<file path="src/rtl/div_mul_seq.sv">
// Iterative signed multiply / restoring divide engine for MIPS mult and div.
// Operates on magnitudes over WIDTH steps, then fixes up signs and loads hi/lo.
module div_mul_seq #(
    parameter int WIDTH = 32
) (
    input  logic             clk,
    input  logic             reset,
    input  logic             start,
    input  logic             op,
    input  logic [WIDTH-1:0] a,
    input  logic [WIDTH-1:0] b,
    output logic             busy,
    output logic             done,
    output logic             div_zero,
    output logic [WIDTH-1:0] hi,
    output logic [WIDTH-1:0] lo
);

    localparam int CW = $clog2(WIDTH);
    localparam logic [CW-1:0] LAST_CNT = CW'(WIDTH - 1);
    localparam logic [CW-1:0] ONE_CNT  = {{(CW-1){1'b0}}, 1'b1};

    typedef enum logic [2:0] {
        ST_IDLE = 3'd0,
        ST_PREP = 3'd1,
        ST_ITER = 3'd2,
        ST_FIX  = 3'd3,
        ST_DONE = 3'd4
    } state_t;

    state_t               state_r;
    logic                 op_r;
    logic [WIDTH-1:0]     a_r;
    logic [WIDTH-1:0]     b_r;
    logic                 sign_a_r;
    logic                 sign_b_r;
    logic [WIDTH-1:0]     mcand_r;
    logic [2*WIDTH-1:0]   acc_r;
    logic [CW-1:0]        cnt_r;

    logic [WIDTH-1:0]     abs_a_s;
    logic [WIDTH-1:0]     abs_b_s;
    logic [WIDTH:0]       mul_add_s;
    logic [WIDTH:0]       rem_sh_s;
    logic [WIDTH:0]       trial_s;
    logic [2*WIDTH-1:0]   step_s;
    logic [2*WIDTH-1:0]   prod_s;
    logic [WIDTH-1:0]     fix_hi_s;
    logic [WIDTH-1:0]     fix_lo_s;

    // Magnitudes, one iteration step, and the final sign fix-up.
    always_comb begin
        abs_a_s   = sign_a_r ? -a_r : a_r;
        abs_b_s   = sign_b_r ? -b_r : b_r;
        mul_add_s = {1'b0, acc_r[2*WIDTH-1:WIDTH]}
                  + (acc_r[0] ? {1'b0, mcand_r} : {(WIDTH+1){1'b0}});
        // Remainder is always below the divisor, so the shifted value fits in WIDTH+1 bits.
        rem_sh_s  = {acc_r[2*WIDTH-1:WIDTH], acc_r[WIDTH-1]};
        trial_s   = rem_sh_s - {1'b0, mcand_r};
        step_s    = acc_r;
        prod_s    = acc_r;
        fix_hi_s  = hi;
        fix_lo_s  = lo;
        if (op_r) begin
            if (!trial_s[WIDTH]) begin
                step_s = {trial_s[WIDTH-1:0], acc_r[WIDTH-2:0], 1'b1};
            end else begin
                step_s = {rem_sh_s[WIDTH-1:0], acc_r[WIDTH-2:0], 1'b0};
            end
            fix_hi_s = sign_a_r ? -acc_r[2*WIDTH-1:WIDTH] : acc_r[2*WIDTH-1:WIDTH];
            fix_lo_s = (sign_a_r ^ sign_b_r) ? -acc_r[WIDTH-1:0] : acc_r[WIDTH-1:0];
        end else begin
            step_s   = {mul_add_s, acc_r[WIDTH-1:1]};
            prod_s   = (sign_a_r ^ sign_b_r) ? -acc_r : acc_r;
            fix_hi_s = prod_s[2*WIDTH-1:WIDTH];
            fix_lo_s = prod_s[WIDTH-1:0];
        end
    end

    // Sequencer with registered status and result outputs.
    always_ff @(posedge clk) begin
        if (!reset) begin
            state_r  <= ST_IDLE;
            op_r     <= 1'b0;
            a_r      <= {WIDTH{1'b0}};
            b_r      <= {WIDTH{1'b0}};
            sign_a_r <= 1'b0;
            sign_b_r <= 1'b0;
            mcand_r  <= {WIDTH{1'b0}};
            acc_r    <= {(2*WIDTH){1'b0}};
            cnt_r    <= {CW{1'b0}};
            busy     <= 1'b0;
            done     <= 1'b0;
            div_zero <= 1'b0;
            hi       <= {WIDTH{1'b0}};
            lo       <= {WIDTH{1'b0}};
        end else begin
            case (state_r)
                ST_IDLE: begin
                    done <= 1'b0;
                    if (start) begin
                        op_r     <= op;
                        a_r      <= a;
                        b_r      <= b;
                        sign_a_r <= a[WIDTH-1];
                        sign_b_r <= b[WIDTH-1];
                        div_zero <= 1'b0;
                        busy     <= 1'b1;
                        state_r  <= ST_PREP;
                    end else begin
                        busy    <= 1'b0;
                        state_r <= ST_IDLE;
                    end
                end
                ST_PREP: begin
                    // Divide: quotient half holds the dividend. Multiply: low half holds the multiplier.
                    acc_r   <= {{WIDTH{1'b0}}, (op_r ? abs_a_s : abs_b_s)};
                    mcand_r <= op_r ? abs_b_s : abs_a_s;
                    cnt_r   <= {CW{1'b0}};
                    if (op_r && (b_r == {WIDTH{1'b0}})) begin
                        div_zero <= 1'b1;
                        done     <= 1'b1;
                        state_r  <= ST_DONE;
                    end else begin
                        state_r <= ST_ITER;
                    end
                end
                ST_ITER: begin
                    acc_r <= step_s;
                    cnt_r <= cnt_r + ONE_CNT;
                    if (cnt_r == LAST_CNT) begin
                        state_r <= ST_FIX;
                    end else begin
                        state_r <= ST_ITER;
                    end
                end
                ST_FIX: begin
                    hi      <= fix_hi_s;
                    lo      <= fix_lo_s;
                    done    <= 1'b1;
                    state_r <= ST_DONE;
                end
                ST_DONE: begin
                    done    <= 1'b0;
                    busy    <= 1'b0;
                    state_r <= ST_IDLE;
                end
                default: begin
                    done    <= 1'b0;
                    busy    <= 1'b0;
                    state_r <= ST_IDLE;
                end
            endcase
        end
    end

endmodule

</file>
<file path="config.mk">
export PLATFORM = asap7
export DESIGN_NAME = div_mul_seq
export DESIGN_NICKNAME = d
export VERILOG_FILES = /design/src/rtl/div_mul_seq.sv
export SDC_FILE = /design/constraint.sdc
export NUM_CORES = 1
export LEC_CHECK = 0
export BUFFER_PORTS_ARGS = -buffer_cell BUFx2_ASAP7_75t_R
export CAP_MARGIN = 40
export CORE_MARGIN = 2
export CORE_UTILIZATION = 50
export CORNER = BC
export CTS_CLUSTER_DIAMETER = 15
export DETAILED_ROUTE_END_ITERATION = 12
export PLACE_DENSITY = 0.69
export SLEW_MARGIN = 20
export SYNTH_ARGS = -nofsm -noshare
export SYNTH_HDL_FRONTEND = slang
export SYNTH_SLANG_ARGS = --single-unit
</file>
<file path="constraint.sdc">
# times in ps, capacitances in fF
create_clock -name clk -period 597 [get_ports clk]
set_input_delay 89.55 -clock clk [delete_from_list [all_inputs] [get_ports clk]]
set_output_delay 89.55 -clock clk [all_outputs]
set_load 0.5 [all_outputs]
</file>
<file path="asap7_excerpts/config.mk">
# Some lines of asap7/config.mk
# The design's config.mk overrides what is set with ?=.
export DONT_USE_CELLS          = *x1p*_ASAP7* *xp*_ASAP7*
export DONT_USE_CELLS          += SDF* ICG*
export IO_PLACER_H             ?= M4
export IO_PLACER_V             ?= M5
export PLACE_DENSITY ?= 0.60
export MIN_ROUTING_LAYER       ?= M2
export MIN_CLK_ROUTING_LAYER   ?= M4
export MAX_ROUTING_LAYER       ?= M7
</file>
<file path="asap7_excerpts/tech.lef">
# Some lines of asap7/lef/asap7_tech_1x_201209.lef
LAYER M2
  TYPE ROUTING ;
  DIRECTION HORIZONTAL ;
  WIDTH 0.018 ;
  PITCH 0.045 0.036 ;
END M2
LAYER M3
  TYPE ROUTING ;
  DIRECTION VERTICAL ;
  PITCH 0.036 ;
  WIDTH 0.018 ;
END M3
LAYER M4
  TYPE ROUTING ;
  DIRECTION HORIZONTAL ;
  PITCH 0.048 ;
  WIDTH 0.024 ;
END M4
LAYER M5
  TYPE ROUTING ;
  DIRECTION VERTICAL ;
  PITCH 0.048 ;
  WIDTH 0.024 ;
END M5
LAYER M6
  TYPE ROUTING ;
  DIRECTION HORIZONTAL ;
  PITCH 0.064 ;
  WIDTH 0.032 ;
END M6
LAYER M7
  TYPE ROUTING ;
  DIRECTION VERTICAL ;
  PITCH 0.064 ;
  WIDTH 0.032 ;
  TYPE ROUTING ;
  DIRECTION VERTICAL ;
END M7
# Some lines of asap7/lef/asap7sc7p5t_28_R_1x_220121a.lef
SITE asap7sc7p5t
  CLASS CORE ;
  SIZE 0.054 BY 0.270 ;
END asap7sc7p5t
</file>
<file path="asap7_excerpts/setRC.tcl">
# Some lines of asap7/setRC.tcl
# Resistance in kohm and capacitance in fF, per um of wire. Final timing uses extracted values instead.
set_layer_rc -layer M2 -resistance 4.62311E-02 -capacitance 1.84542E-01
set_layer_rc -layer M3 -resistance 3.63251E-02 -capacitance 1.53955E-01
set_layer_rc -layer M4 -resistance 2.03083E-02 -capacitance 1.89434E-01
set_layer_rc -layer M5 -resistance 1.93005E-02 -capacitance 1.71593E-01
set_layer_rc -layer M6 -resistance 1.18619E-02 -capacitance 1.76146E-01
set_layer_rc -layer M7 -resistance 1.25311E-02 -capacitance 1.47030E-01
set_wire_rc -signal -resistance 3.23151E-02 -capacitance 1.73323E-01
set_wire_rc -clock -resistance 5.13971E-02 -capacitance 1.44549E-01
</file>
<file path="asap7_excerpts/cells.lib">
/* An excerpt, not the whole library; the values are those that the flow read. Cells: for some kinds
   of gate, the type with the most instances after synthesis of the first run. It also covers part
   of the worst setup path after layout of the first run. Some of that path's arcs have their delay
   table, in full. Further tables are examples, with their first few index points only. Units and
   nominal conditions, the same in each file, are given once. Everything else is left out. */
/* asap7/lib/NLDM/asap7sc7p5t_AO_RVT_FF_nldm_211120.lib.gz */
library (asap7sc7p5t_AO_RVT_FF_nldm_211120) {
  delay_model : table_lookup;
  capacitive_load_unit (1,ff);
  leakage_power_unit : "1pW";
  time_unit : "1ps";
  voltage_unit : "1V";
  nom_temperature : 0;
  nom_voltage : 0.77;
  operating_conditions (PVT_0P77V_0C) {
    process : 1;
    temperature : 0;
    voltage : 0.77;
  }
  cell (AO21x1_ASAP7_75t_R) {
    area : 0.08748;
    leakage_power () {
      value : 82.0151;
    }
    pin (Y) {
      direction : output;
      function : "(A1 * A2) + (B)";
      max_capacitance : 46.08;
    }
    pin (A1) {
      direction : input;
      capacitance : 0.620008;
    }
    pin (A2) {
      direction : input;
      capacitance : 0.634173;
    }
    pin (B) {
      direction : input;
      capacitance : 0.634463;
    }
  }
}
/* asap7/lib/NLDM/asap7sc7p5t_INVBUF_RVT_FF_nldm_220122.lib.gz */
library (asap7sc7p5t_INVBUF_RVT_FF_nldm_211120) {
  lu_table_template (delay_template_7x7_x1) {
    variable_1 : input_net_transition;
    variable_2 : total_output_net_capacitance;
  }
  cell (BUFx2_ASAP7_75t_R) {
    area : 0.0729;
    leakage_power () {
      value : 86.9786;
    }
    pin (Y) {
      direction : output;
      function : "A";
      max_capacitance : 92.16;
    }
    pin (A) {
      direction : input;
      capacitance : 0.577042;
    }
  }
  cell (INVx1_ASAP7_75t_R) {
    area : 0.04374;
    pin (Y) {
      direction : output;
      function : "!A";
      max_capacitance : 46.08;
      timing () {
        related_pin : "A";
        timing_sense : negative_unate;
        timing_type : combinational;
        cell_fall (delay_template_7x7_x1) {
          index_1 ("5, 10, 20, 40, 80, 160, 320");
          index_2 ("0.72, 1.44, 2.88, 5.76, 11.52, 23.04, 46.08");
          values ( \
            "4.69356, 6.37879, 9.72935, 16.3992, 29.7051, 56.2699, 109.458", \
            "5.91043, 7.93671, 11.3697, 17.9746, 31.2557, 57.8164, 110.967", \
            "7.4414, 10.1602, 14.3589, 21.2492, 34.4354, 61.0358, 114.182", \
            "9.35102, 13.0167, 18.6943, 27.2499, 40.9069, 67.4718, 120.526", \
            "11.6061, 16.525, 24.021, 35.6269, 53.035, 80.1167, 133.667", \
            "14.0438, 20.6049, 30.6629, 45.8437, 69.4384, 104.651, 159.314", \
            "15.9662, 24.7547, 38.2493, 58.9832, 90.5531, 137.12, 207.424" \
          );
        }
      }
    }
    pin (A) {
      direction : input;
      capacitance : 0.683716;
    }
  }
}
/* asap7/lib/NLDM/asap7sc7p5t_OA_RVT_FF_nldm_211120.lib.gz */
library (asap7sc7p5t_OA_RVT_FF_nldm_211120) {
  lu_table_template (delay_template_7x7_x1) {
    variable_1 : input_net_transition;
    variable_2 : total_output_net_capacitance;
  }
  cell (OA211x2_ASAP7_75t_R) {
    area : 0.11664;
    pin (Y) {
      direction : output;
      function : "(A1 * B * C) + (A2 * B * C)";
      max_capacitance : 92.16;
      timing () {
        related_pin : "A2";
        timing_sense : positive_unate;
        timing_type : combinational;
        cell_fall (delay_template_7x7_x1) {
          index_1 ("5, 10, 20, 40, 80, 160, 320");
          index_2 ("1.44, 2.88, 5.76, 11.52, 23.04, 46.08, 92.16");
          values ( \
            "22.2619, 25.0591, 29.6048, 37.3094, 51.3001, 78.3218, 131.979", \
            "23.5575, 26.3436, 30.8953, 38.6125, 52.609, 79.6357, 133.335", \
            "26.6167, 29.4031, 33.9049, 41.622, 55.6125, 82.6471, 136.315", \
            "32.2548, 35.0184, 39.5436, 47.3294, 61.2242, 88.2751, 141.917", \
            "40.6716, 43.6046, 48.3554, 56.2732, 70.4795, 97.5142, 151.143", \
            "52.8442, 56.0481, 61.1071, 69.2472, 83.2346, 110.642, 164.012", \
            "70.808, 74.3536, 79.8881, 88.4913, 102.952, 129.892, 183.625" \
          );
        }
      }
    }
    pin (A1) {
      direction : input;
      capacitance : 0.541166;
    }
    pin (A2) {
      direction : input;
      capacitance : 0.570419;
    }
    pin (B) {
      direction : input;
      capacitance : 0.437017;
    }
    pin (C) {
      direction : input;
      capacitance : 0.447261;
    }
  }
}
/* asap7/lib/NLDM/asap7sc7p5t_SIMPLE_RVT_FF_nldm_211120.lib.gz */
library (asap7sc7p5t_SIMPLE_RVT_FF_nldm_250407) {
  lu_table_template (delay_template_7x7) {
    variable_1 : input_net_transition;
    variable_2 : total_output_net_capacitance;
  }
  cell (AND5x1_ASAP7_75t_R) {
    area : 0.11664;
    pin (Y) {
      direction : output;
      function : "(A * B * C * D * E)";
      max_capacitance : 368.64;
      timing () {
        related_pin : "D";
        timing_sense : positive_unate;
        timing_type : combinational;
        cell_rise (delay_template_7x7) {
          index_1 ("5, 10, 20, 40, 80, 160, 320");
          index_2 ("5.76, 11.52, 23.04, 46.08, 92.16, 184.32, 368.64");
          values ( \
            "42.9185, 58.836, 89.3039, 149.713, 270.381, 511.611, 994.218", \
            "43.6827, 59.6158, 90.0994, 150.503, 271.18, 512.439, 995.012", \
            "45.0067, 60.9195, 91.405, 151.814, 272.504, 513.751, 996.309", \
            "47.126, 63.0928, 93.5832, 153.995, 274.685, 515.939, 998.502", \
            "50.1902, 66.3245, 96.971, 157.379, 278.068, 519.279, 1001.85", \
            "54.5747, 70.8644, 101.591, 162.296, 282.972, 524.229, 1006.7", \
            "60.6272, 77.1725, 108.086, 168.774, 289.742, 531.013, 1013.56" \
          );
        }
      }
    }
    pin (A) {
      direction : input;
      capacitance : 0.565781;
    }
    pin (B) {
      direction : input;
      capacitance : 0.521039;
    }
    pin (C) {
      direction : input;
      capacitance : 0.519626;
    }
    pin (D) {
      direction : input;
      capacitance : 0.519304;
    }
    pin (E) {
      direction : input;
      capacitance : 0.560405;
    }
  }
}
/* asap7/lib/NLDM/asap7sc7p5t_SEQ_RVT_FF_nldm_220123.lib */
library (asap7sc7p5t_SEQ_RVT_FF_nldm_220123) {
  power_lut_template (passive_power_template_7x1) {
    variable_1 : input_transition_time;
  }
  cell (DFFHQNx1_ASAP7_75t_R) {
    area : 0.2916;
    leakage_power () {
      value : 150.698;
    }
    pin (QN) {
      direction : output;
      function : "IQN";
      max_capacitance : 46.08;
    }
    pin (CLK) {
      direction : input;
      capacitance : 0.52201;
      internal_power () {
        when : "(!D * !QN)";
        fall_power (passive_power_template_7x1) {
          index_1 ("5, 10, 20");
          values ( \
            "0.729938, 0.724046, 0.718802" \
          );
        }
      }
    }
    pin (D) {
      direction : input;
      capacitance : 0.62135;
    }
    ff (IQN,IQNN) {
      clocked_on : "CLK";
      next_state : "!D";
    }
  }
}
</file>
======== Cells and area after synthesis of the first run, for the excerpt's cell types ========
cells by type
  cell              count  area (sq um)
  DFFHQNx1          236    68.818
  AO21x1            214    18.721
  BUFx2             211    15.382
  OA211x2           207    24.144
  INVx1             168    7.348
  AND5x1            19     2.216
  other types (43)  1493   170.513
  total             2548   307.142

======== Cell delays on the worst setup path of the routed design of the first run ========
Loads are pin plus wire capacitance. Wire resistance can move a delay away from a plain table lookup.
start of the path
  path type ............................... register to register
  clock arrival at the launching flip-flop .. 66.8 ps
arc by arc
  cell      arc        transitions   wire delay to the input (ps)  input transition (ps)  fanout  load capacitance (fF)  cell delay (ps)
  DFFHQNx1  CLK to QN  rise to rise  0.0                           16.7                   22      18.92                  89.1
  INVx1     A to Y     rise to fall  1.0                           123.2                  6       4.30                   34.2
  OA211x2   C to Y     fall to fall  0.1                           47.8                   1       0.68                   39.8
  AO21x1    B to Y     fall to fall  0.0                           10.8                   3       2.26                   20.5
  AO21x1    B to Y     fall to fall  0.2                           16.3                   1       0.65                   17.2
  AO22x1    B2 to Y    fall to fall  0.0                           6.9                    5       4.72                   28.0
  OA211x2   A2 to Y    fall to fall  1.1                           29.1                   2       2.13                   30.5
  AOI21x1   B to Y     fall to rise  0.1                           13.0                   6       7.59                   27.3
  BUFx6f    A to Y     rise to rise  0.2                           51.3                   10      12.03                  23.4
  AND2x2    B to Y     rise to rise  3.3                           20.5                   11      11.27                  32.2
  AND5x1    D to Y     rise to rise  1.7                           39.7                   1       1.00                   33.9
  OA31x2    A2 to Y    rise to rise  0.0                           14.8                   1       0.68                   20.7
at the end point
  arrival ................................. 471.3 ps
  required time ........................... 652.8 ps
  path slack .............................. 181.5 ps

==> results of run 1 <==
## power by group through the flow
stage / clock, mW / sequential [mW] / combinational, mW
2_1_floorplan: 0 / 0.708 / 0.907
3_3_place_gp: 0 / 0.757 / 0.970
3_5_place_dp: 0 / 0.758 / 0.985
4_1_cts: 0.541 / 0.740 / 0.987
5_1_grt: 0.557 / 0.743 / 1.03
6_report: 0.539 / 0.740 / 1.00
## synthesized netlist by cell type (67+ instances only)
cell type	count
INVx1	168
OR3x1	68
NOR2x1	67
AND2x2	154
XNOR2x2	203
OA21x2	98
DFFHQNx1	236
OA211x2	207
OR2x2	76
BUFx2	211
AO21x1	214
AND3x1	133
NAND2x1	207
## sequential cells by signal, indices dropped and copies added, names as in the netlist
| register | cells |
|---|---|
| busy | 1 |
| op_r | 1 |
| acc_r | 64 |
| state_r | 3 |
| hi | 32 |
| b_r | 32 |
| done | 1 |
| mcand_r | 32 |
| a_r | 32 |
| cnt_r | 5 |
| div_zero | 1 |
| lo | 32 |
## critical path, delay by kind of cell, from the launching register on
family	cells	cell delay (ps)
compound gates	7	184
flops	1	89
simple gates	2	66
buf+inv	2	58
## cell families after synthesis
group / share of synthesized area (%)
simple gates: 25.86
compound gates: 29.24
fa+ha+maj: 1.158
buf+inv: 8.302
xor+xnor: 13.04
flops: 22.41
## final timing paths
path                            end  cells past startpoint
max          acc_r[55]$_SDFFE_PN0P_                     11
min             a_r[2]$_SDFFE_PN0P_                      2
max reg2reg  acc_r[55]$_SDFFE_PN0P_                     11
min reg2reg     lo[17]$_SDFFE_PN0P_                      2
## routing by layer
layer / wire length, um / track usage, % / part of all wire (%)
M2: 3018 / 26.86 / 37
M7: 0 / 0 / 0
M6: 0 / 0 / 0
M4: 1106 / 3.673 / 13
M3: 3892 / 22.46 / 47
M5: 248 / 2.196 / 3.0
## metrics by stage
stage                     cells  cell area (sq um)  setup slack (ps)  utilization [%]  hold slack, ps
after floorplan            2548              307.1             146.3                -           43.95
after global placement     2648              306.5             157.2            50.43           47.02
after detailed placement   2659              308.6             192.4            50.79           47.28
after CTS                  2686              315.5             193.3            51.92           37.42
after global routing       2686              315.5             175.6            51.92           38.01
final                      2686              315.5             181.5            51.92           41.49
## area by class of cell
class | instances | area [sq um] | share of cell area [%]
Inverter | 177 | 7.932 | 2.514
Tap cell | 182 | 5.307 | 1.682
Sequential cell | 236 | 68.88 | 21.83
Timing Repair Buffer | 160 | 13.66 | 4.330
Clock buffer | 22 | 6.109 | 1.936
Clock inverter | 5 | 0.7582 | 0.2403
Multi-Input combinational cell | 1904 | 212.9 | 67.47
==> reports/qor.txt, run 1 <==
status -> complete, no violations
CTS tree -> done
Pwr Total -> 2.282 mW
share of cells above drive strength 1 -> 42.53%
Seq pwr share -> 32.4%
Worst-Margin Slew -> 305.2 ps
hold-fix buffers at CTS -> 0
Net Switching -> 0.8067 mW
synth warn -> 1
unique cell type count in the Yosys netlist -> 49
NumNets Final -> 2565
leading cell types in the layout, fill and taps excluded -> DFFHQNx1 (234), AO21x1 (214), NAND2x1 (207), OA211x2 (207), XNOR2x2 (203)
Die X -> 28.78 um
post-CTS setup buffers -> 0
FP Rows -> 91
clock buffer depth -> 3
Post-Route WL -> 8265 um
Req. time, crit path -> 653 ps
Comb pwr share -> 44.0%
IO buf count -> 134
Slew Limit Fails -> 0
setup TNS -> 0 ps
htree depth -> 1
Final Cycle Share -> 69.60%
Pleak -> 227.7 nW
Synth area leaders -> DFFHQNx1 (22%), XNOR2x2 (11%), OA211x2 (7.9%)
commonest non-fill, non-tap cell in the layout -> DFFHQNx1
post-route ant nets -> 0
Pre-antenna DRT Iters -> 5
f_max -> 2407 MHz
post-synth top area share -> 22.41%
slowest stage cell, crit path -> DFFHQNx1
CP startpoint kind -> flip-flop
Final Hold Vio Count -> 0
FF-to-FF setup slack -> 181 ps
Internal -> 1.476 mW
Async SR Flop Fraction -> 0%
CP Max Fanout -> 22
wire per inst -> 3.077 um
filler cell count -> 3098
RSZ-0062 raised after global routing -> no
Residual DRC -> 0
Final min period -> 415.5 ps
Antenna diodes -> 0
syn nets -> 2618
post-cts sizing count -> 0
CP endpoint kind -> flip-flop
Synth Register Bits -> 236
max_slew headroom -> 4.613%
Worst Setup SP -> acc_r[41]$_SDFFE_PN0P_
Switching Fraction -> 35.34%
CTS Sinks -> 236
syn_area_per_cell -> 0.1205 sq um
core box area -> 607.7 sq um
gpl congestion -> 0.6286
Area Growth Syn to Fin -> 2.720%
worst hold path class -> in2reg
drt via density -> 9.043
DP HPWL -> 6251 um
Die Area -> 828.5 sq um
Gate Count Post-Synth -> 2548
die height -> 28.78 um
overall routing resource usage -> 11.36%
first-pass GRT wire length -> 12060 um
vias -> 24.29k
Worst Path Arrival -> 471 ps
First DRT Iteration DRCs -> 931
CTS Root Cell -> BUFx8
Worst R2R Start -> acc_r[41]$_SDFFE_PN0P_
number of global-route vias before repair -> 20.64k
Skew-Pair Late Insertion Delay -> 67 ps
CP peak stage delay -> 89 ps
sequential-to-total area share from yosys stat -> 22.41%
worst hold start -> a[2]
VDD IR max -> 0.003052 V
CTS buffer count -> 16
Main synth FF type -> DFFHQNx1
top cell type by total area after synthesis -> DFFHQNx1
max-cap viol count -> 0
I/O pins -> 135
power density cells -> 7235 nW/um^2
largest net degree at the start of global routing -> 102
Starting Density -> 50.54%
Overflow after GRT -> 0
# setup viols final -> 0
CP Cell Sequence -> INVx1, OA211x2, AO21x1, AO21x1, AO22x1, OA211x2, AOI21x1, BUFx6f, AND2x2, AND5x1, OA31x2
Clk pin slew, worst setup/hold paths -> 19 ps
WS Path Type -> reg2reg
mapped cell area -> 307.1 sq um
skew final -> 7.236 ps
clock share of power -> 23.6%
No activity file was read; power rests on OpenSTA's default activity.
==> inputs of run 2 (changes only) <==
Settings changed: ABC_AREA from default to 1, PLACE_DENSITY 0.69 to 0.72.
Clock period 597 ps to 334 ps, I/O delays scaled along.
==> run 2 against run 1 <==
  * First-iteration DRC count shrank 49%
  * Wire length up 9.5%
  * Sequential cell count unchanged
  * Design area rose by 15%
  * Global-route usage grew 0.30 points
  * Clock skew grew 0.97 ps
  * Utilization up 2.1 points
  * Largest power group unchanged
==> reports/qor.txt, run 2 <==
status -> complete, no violations
vias -> 26.92k (+11%)
overall routing resource usage -> 11.66% (+0.30 points)
Overflow after GRT -> 0 (unchanged)
Synth Register Bits -> 236 (unchanged)
setup TNS -> 0 ps (unchanged)
Net Switching -> 1.686 mW (+110%)
Pleak -> 261.6 nW (+15%)
Antenna diodes -> 0 (unchanged)
number of global-route vias before repair -> 24.02k (+16%)
RSZ-0062 raised after global routing -> no
syn nets -> 3136 (+20%)
# setup viols final -> 0 (unchanged)
clock share of power -> 22.0% (-1.6 points)
Die Area -> 905.0 sq um (+9.2%)
syn_area_per_cell -> 0.1110 sq um (-8.0%)
core box area -> 674.6 sq um (+11%)
post-route ant nets -> 0 (unchanged)
I/O pins -> 135 (unchanged)
final core utilization -> 53.99% (+2.1 points)
Final Hold Vio Count -> 0 (unchanged)
Skew-Pair Late Insertion Delay -> 72 ps (+4 ps)
clock buffer depth -> 3 (unchanged)
IO buf count -> 134 (unchanged)
most common cell in the netlist -> INVx1
max_slew headroom -> 13.79% (+9.2 points)
DP HPWL -> 7456 um (+19%)
area of the multi-input gates -> 236.3 sq um (+11%)
die height -> 30.08 um (+4.5%)
Gate Count Post-Synth -> 3066 (+20%)
Switching Fraction -> 39.65% (+4.3 points)
Worst Path Arrival -> 378 ps (-93 ps)
wire per inst -> 2.614 um (-15%)
f_max -> 3064 MHz (+27%)
Final Cycle Share -> 97.70% (+28 points)
leading cell types in the layout, fill and taps excluded -> INVx1 (390), NAND2x1 (377), AOI21x1 (291)
M2 wire length -> 3208 um (+6.3%)
Residual DRC -> 0 (unchanged)
CTS tree -> done
max-cap viol count -> 0 (unchanged)
Slew Limit Fails -> 0 (unchanged)
WS Path Type -> reg2reg
Main synth FF type -> DFFHQNx1
CP Max Fanout -> 23 (+4.5%)
htree depth -> 1 (unchanged)
CP startpoint kind -> flip-flop
Worst-Margin Slew -> 275.9 ps (-29.35 ps)
Storage cell area -> 68.85 sq um (about the same)
gpl congestion -> 0.6420 (+2.1%)
Die X -> 30.08 um (+4.5%)
Post-Route WL -> 9054 um (+9.5%)
Final min period -> 326.3 ps (-89.19 ps)
mapped cell area -> 340.2 sq um (+11%)
Biggest register -> acc_r
CP endpoint kind -> flip-flop
CTS Root Cell -> BUFx8
WL M3 -> 4534 um (+16%)
M4 WL -> 957 um (-13%)
sequential-to-total area share from yosys stat -> 20.23% (-2.2 points)
Req. time, crit path -> 386 ps (-267 ps)
commonest non-fill, non-tap cell in the layout -> INVx1
Pre-antenna DRT Iters -> 5 (unchanged)
worst hold path class -> in2reg
Area Growth Syn to Fin -> 7.063%
Internal -> 2.566 mW (+74%)
Max Used Layer -> M6
CTS Sinks -> 236 (unchanged)
top cell type by total area after synthesis -> DFFHQNx1
unique cell type count in the Yosys netlist -> 42 (-14%)
Starting Density -> 50.42% (-0.12 points)
Async SR Flop Fraction -> 0% (unchanged)
post-CTS setup buffers -> 0 (unchanged)
share of cells above drive strength 1 -> 32.39% (-10 points)
post-synth top area share -> 20.23% (-2.2 points)
largest net degree at the start of global routing -> 103 (+0.98%)
FF-to-FF setup slack -> 8 ps (-174 ps)
First DRT Iteration DRCs -> 479 (-49%)
Synth area leaders -> DFFHQNx1 (20%), AOI21x1 (10%), NAND2x1 (9.7%)
filler cell count -> 3499 (+13%)
Post-synth top cells -> INVx1 (394), NAND2x1 (377), AOI21x1 (291)
FP Rows -> 96 (+5.5%)
synth warn -> 1 (unchanged)
Seq pwr share -> 29.4% (-3.0 points)
first-pass GRT wire length -> 13530 um (+12%)
skew final -> 8.204 ps (+0.9679 ps)
drt via density -> 7.771 (-14%)
NumNets Final -> 3283 (+28%)
VDD IR max -> 0.004778 V (+57%)
Comb pwr share -> 48.6% (+4.6 points)
CTS buffer count -> 16 (unchanged)
power density cells -> 11670 nW/um^2 (+61%)
number of flip-flops in the largest register -> 64 (unchanged)
Clk pin slew, worst setup/hold paths -> 15 ps (-4 ps)
## run 2: cell types whose count changed in the layout (fill, tap and decap cells not counted), sizes merged, moves of 65 or more
cell	delta
AOI21	+252
BUF	+161
INV	+242
NAND2	+180
NOR2	+199
OA21	+188
OA211	-163
OAI21	+192
OR2	-65
XNOR2	-181
XOR2	+132
## run 2: worst paths after layout
| check | startpoint | endpoint | cells after the start |
|---|---|---|---|
| worst max-delay path | acc_r[0]$_SDFFE_PN0P_ | acc_r[58]$_SDFFE_PN0P_ | 16 |
| worst min-delay path | b[14] | b_r[14]$_SDFFE_PN0P_ | 3 |
| worst max register to register | acc_r[0]$_SDFFE_PN0P_ | acc_r[58]$_SDFFE_PN0P_ | 16 |
| worst min register to register | hi[15]$_SDFFE_PN0P_ | hi[15]$_SDFFE_PN0P_ | 2 |
## run 2: per-stage QoR
step                      hold slack [ps]  instances  power (mW)  setup WS (ps)  instance area, sq um
after floorplan                     44.08       3066       3.061          55.49                 340.2
after global placement              45.45       3369       3.286          31.95                 352.0
after detailed placement            45.44       3369       3.305          32.13                 352.0
after CTS                          0.2221       3463       4.231          25.08                 363.8
after global routing                2.323       3464       4.349          4.872                 364.2
final                               4.622       3464       4.252          7.673                 364.2
## run 2: logic make-up (layout without fill, tap and decap cells)
kind of cell    after synthesis  count (layout)  synth area share [%]
compound gates             1068            1068                 33.86
simple gates                947             947                 25.96
buf+inv                     612             769                 10.35
flops                       236             236                 20.23
xor+xnor                    200             200                 9.438
fa+ha+maj                     3               3                0.1586
## run 2: power groups by stage
stage | Combinational [mW] | Sequential [mW] | Clock [mW]
detailed placement | 2.02 | 1.28 | 0
global route | 2.13 | 1.25 | 0.969
global placement | 2.00 | 1.28 | 0
CTS | 2.04 | 1.25 | 0.939
floorplan | 1.80 | 1.26 | 0
finish | 2.06 | 1.25 | 0.936
## run 2: cell type report
cell class	count	area share [%]
Clock buffer	22	1.577
Clock inverter	6	0.3563
Inverter	420	5.176
Multi-Input combinational cell	2218	64.88
Sequential cell	236	18.90
Tap cell	241	1.930
Timing Repair Buffer	321	7.182
## run 2: critical path: stages (launching register included)
cell and delay [ps]:
DFFHQNx1 38, BUFx6f 21, BUFx6f 27, OR3x1 33, NAND2x1 22, NOR2x1 11
INVx1 14, NOR2x1 18, NAND2x1 18, INVx2 10, NAND2x1 12, INVx1 10
OAI21x1 8, NAND3x1 10, AOI21x1 11, OAI21x1 10, AOI21x1 14
## run 2: per-layer routing
| layer | vias up | global-route usage [%] |
|---|---|---|
| M1 | 10280 | - |
| M2 | 14720 | 26.22 |
| M3 | 1712 | 24.73 |
| M4 | 212 | 2.713 |
| M5 | 2 | 2.648 |
| M6 | 0 | 0 |
| M7 | - | 0 |
## run 2: repair_timing
action / 4_1_cts / 5_1_grt
endpoints found under the setup margin: 0 / 1
hold buffers: 66 / 0
gates resized for setup: 0 / 1
endpoints found under the hold margin: 65 / 0
==> inputs of run 3 (changes only) <==
Settings changed: BUFFER_PORTS_ARGS -buffer_cell BUFx2_ASAP7_75t_R to default, DONT_BUFFER_PORTS from default to 1, PLACE_DENSITY 0.72 to 0.7.
==> run 3 against run 2 <==
  * Non-clock buffer count down 53
  * Combinational power barely moved
  * Largest power group unchanged
  * Worst setup slack better by 12 ps
  * Worst hold slack worse by 4.6 ps
==> reports/qor.txt, run 3 (synthesis gave the netlist of run 2 again) <==
IO buf count -> 0 (-100%)
Final Hold Vio Count -> 0 (unchanged)
worst setup margin -> 19.28 ps (+11.61 ps)
Antenna diodes -> 0 (unchanged)
Overflow after GRT -> 0 (unchanged)
CTS tree -> done
share of cells above drive strength 1 -> 31.23% (-1.2 points)
CTS buffer count -> 16 (unchanged)
Skew-Pair Late Insertion Delay -> 71 ps (about the same)
commonest non-fill, non-tap cell in the layout -> INVx1
First DRT Iteration DRCs -> 537 (+12%)
CP peak stage delay -> 49 ps (+11 ps)
overall routing resource usage -> 11.70% (+0.040 points)
Residual DRC -> 0 (unchanged)
clock buffer depth -> 3 (unchanged)
post-placement setup slack -> 30.83 ps (-1.299 ps)
max_slew headroom -> 9.787% (-4.0 points)
max-cap viol count -> 0 (unchanged)
Slew Limit Fails -> 0 (unchanged)
CP Cell Sequence -> BUFx6f, NOR2x1, XOR2x2, INVx1, NAND2x1, NOR2x1, NAND2x1, INVx2, NAND2x1, INVx1, OAI21x1, NAND3x1, AOI21x1, OAI21x1, AOI21x1
Pre-antenna DRT Iters -> 4 (-1)
htree depth -> 1 (unchanged)
power density cells -> 12010 nW/um^2 (+2.9%)
filler cell count -> 3542 (+1.2%)
f_max -> 3177 MHz (+3.7%)
Starting Density -> 50.42% (unchanged)
Worst-Margin Slew -> 288.7 ps (+12.80 ps)
leading cell types in the layout, fill and taps excluded -> INVx1 (390), NAND2x1 (377), AOI21x1 (291)
DP HPWL -> 7475 um (+0.26%)
RSZ-0062 raised after global routing -> no
Req. time, crit path -> 392 ps (+6 ps)
number of flip-flops in the largest register -> 64 (unchanged)
core box area -> 674.6 sq um (unchanged)
CTS Sinks -> 236 (unchanged)
Clk pin slew, worst setup/hold paths -> 14 ps (about the same)
CTS Root Cell -> BUFx8
slowest stage cell, crit path -> DFFHQNx1
worst hold start -> reset
WL M3 -> 4672 um (+3.0%)
CP startpoint kind -> flip-flop
I/O pins -> 135 (unchanged)
drt via density -> 7.864 (+1.2%)
Die X -> 30.08 um (unchanged)
Post-Route WL -> 9085 um (+0.34%)
worst hold path class -> in2reg
Worst Path Arrival -> 372 ps (-6 ps)
M2 wire length -> 3092 um (-3.6%)
largest net degree at the start of global routing -> 144 (+40%)
setup TNS -> 0 ps (unchanged)
M4 WL -> 986 um (+3.0%)
cell mode on critical path -> NAND2x1
CP endpoint kind -> flip-flop
NumNets Final -> 3230 (-1.6%)
Final min period -> 314.7 ps (-11.61 ps)
status -> complete, no violations
Worst R2R Start -> acc_r[0]$_SDFFE_PN0P_
vias -> 26.82k (-0.36%)
Area Growth Syn to Fin -> 6.146%
VDD IR max -> 0.005008 V (+4.8%)
FP Rows -> 96 (unchanged)
gpl congestion -> 0.6629 (+3.3%)
skew final -> 8.706 ps (+0.5022 ps)
post-CTS setup buffers -> 0 (unchanged)
first-pass GRT wire length -> 13500 um (-0.23%)
post-route ant nets -> 0 (unchanged)
Pleak -> 260.2 nW (-0.54%)
CP Max Fanout -> 30 (+30%)
# setup viols final -> 0 (unchanged)
Die Area -> 905.0 sq um (unchanged)
Worst Setup SP -> acc_r[0]$_SDFFE_PN0P_
number of global-route vias before repair -> 24.01k (-0.037%)
Final Cycle Share -> 94.23% (-3.5 points)
die height -> 30.08 um (unchanged)
wire per inst -> 2.663 um (+1.9%)
Biggest register -> acc_r
WS Path Type -> reg2reg
-- run 3: cell types whose count changed in the layout (fill, tap and decap cells not counted), sizes merged --
cell and delta:
INV +1, BUF -53, CKINVDC -1
-- run 3: final timing paths --
kind                                 end  slack, ps  depth (start not counted)
setup / recovery  acc_r[58]$_SDFFE_PN0P_         19                         15
hold / removal       lo[10]$_SDFFE_PN0P_       0.06                          2
setup reg to reg  acc_r[58]$_SDFFE_PN0P_         19                         15
hold reg to reg      hi[28]$_SDFFE_PN0P_         46                          2
-- run 3: worst max-delay path, delay by kind of cell (launching register included) --
family,cells,cell delay [ps]
AO/OA/AOI/OAI,4,43
XOR/XNOR,1,33
buffers and inverters,4,60
flip-flops,1,49
AND/OR/NAND/NOR,6,98
-- run 3: where the power goes --
part | internal, mW | switching [mW]
logic | 0.909 | 1.14
clock network | 0.586 | 0.449
registers | 1.17 | 0.0826
-- run 3: layout make-up --
class | count | area [sq um] | share of cell area, %
multi-input cells | 2218 | 236.2 | 65.42
flip-flops and latches | 236 | 68.85 | 19.07
repair buffers | 268 | 22.34 | 6.186
inverters | 420 | 18.85 | 5.221
well taps | 241 | 7.028 | 1.946
clock buffers | 22 | 6.678 | 1.849
clock inverters | 6 | 1.123 | 0.3109
-- run 3: through the flow --
| stage | instances | hold WS [ps] | total power, mW | area [sq um] | util, % |
|---|---|---|---|---|---|
| floorplan | 3066 | 44.08 | 3.061 | 340.2 | - |
| global placement | 3255 | 45.61 | 3.250 | 344.0 | 50.98 |
| detailed placement | 3255 | 45.58 | 3.263 | 344.0 | 50.98 |
| CTS | 3410 | 0.08985 | 4.317 | 361.0 | 53.51 |
| global route | 3411 | 0.1284 | 4.436 | 361.1 | 53.52 |
| finish | 3411 | 0.05788 | 4.336 | 361.1 | 53.52 |
-- run 3: what timing repair did --
action | CTS | global route
hold endpoints to repair | 65 | 1
hold buffers | 127 | 1
resized for setup | 0 | 0
-- run 3: metal layers --
| metal | up-vias | track usage, % |
|---|---|---|
| M6 | 2 | 0 |
| M7 | - | 0 |
| M2 | 14680 | 25.33 |
| M4 | 213 | 2.671 |
| M1 | 10170 | - |
| M3 | 1748 | 25.80 |
| M5 | 6 | 2.504 |
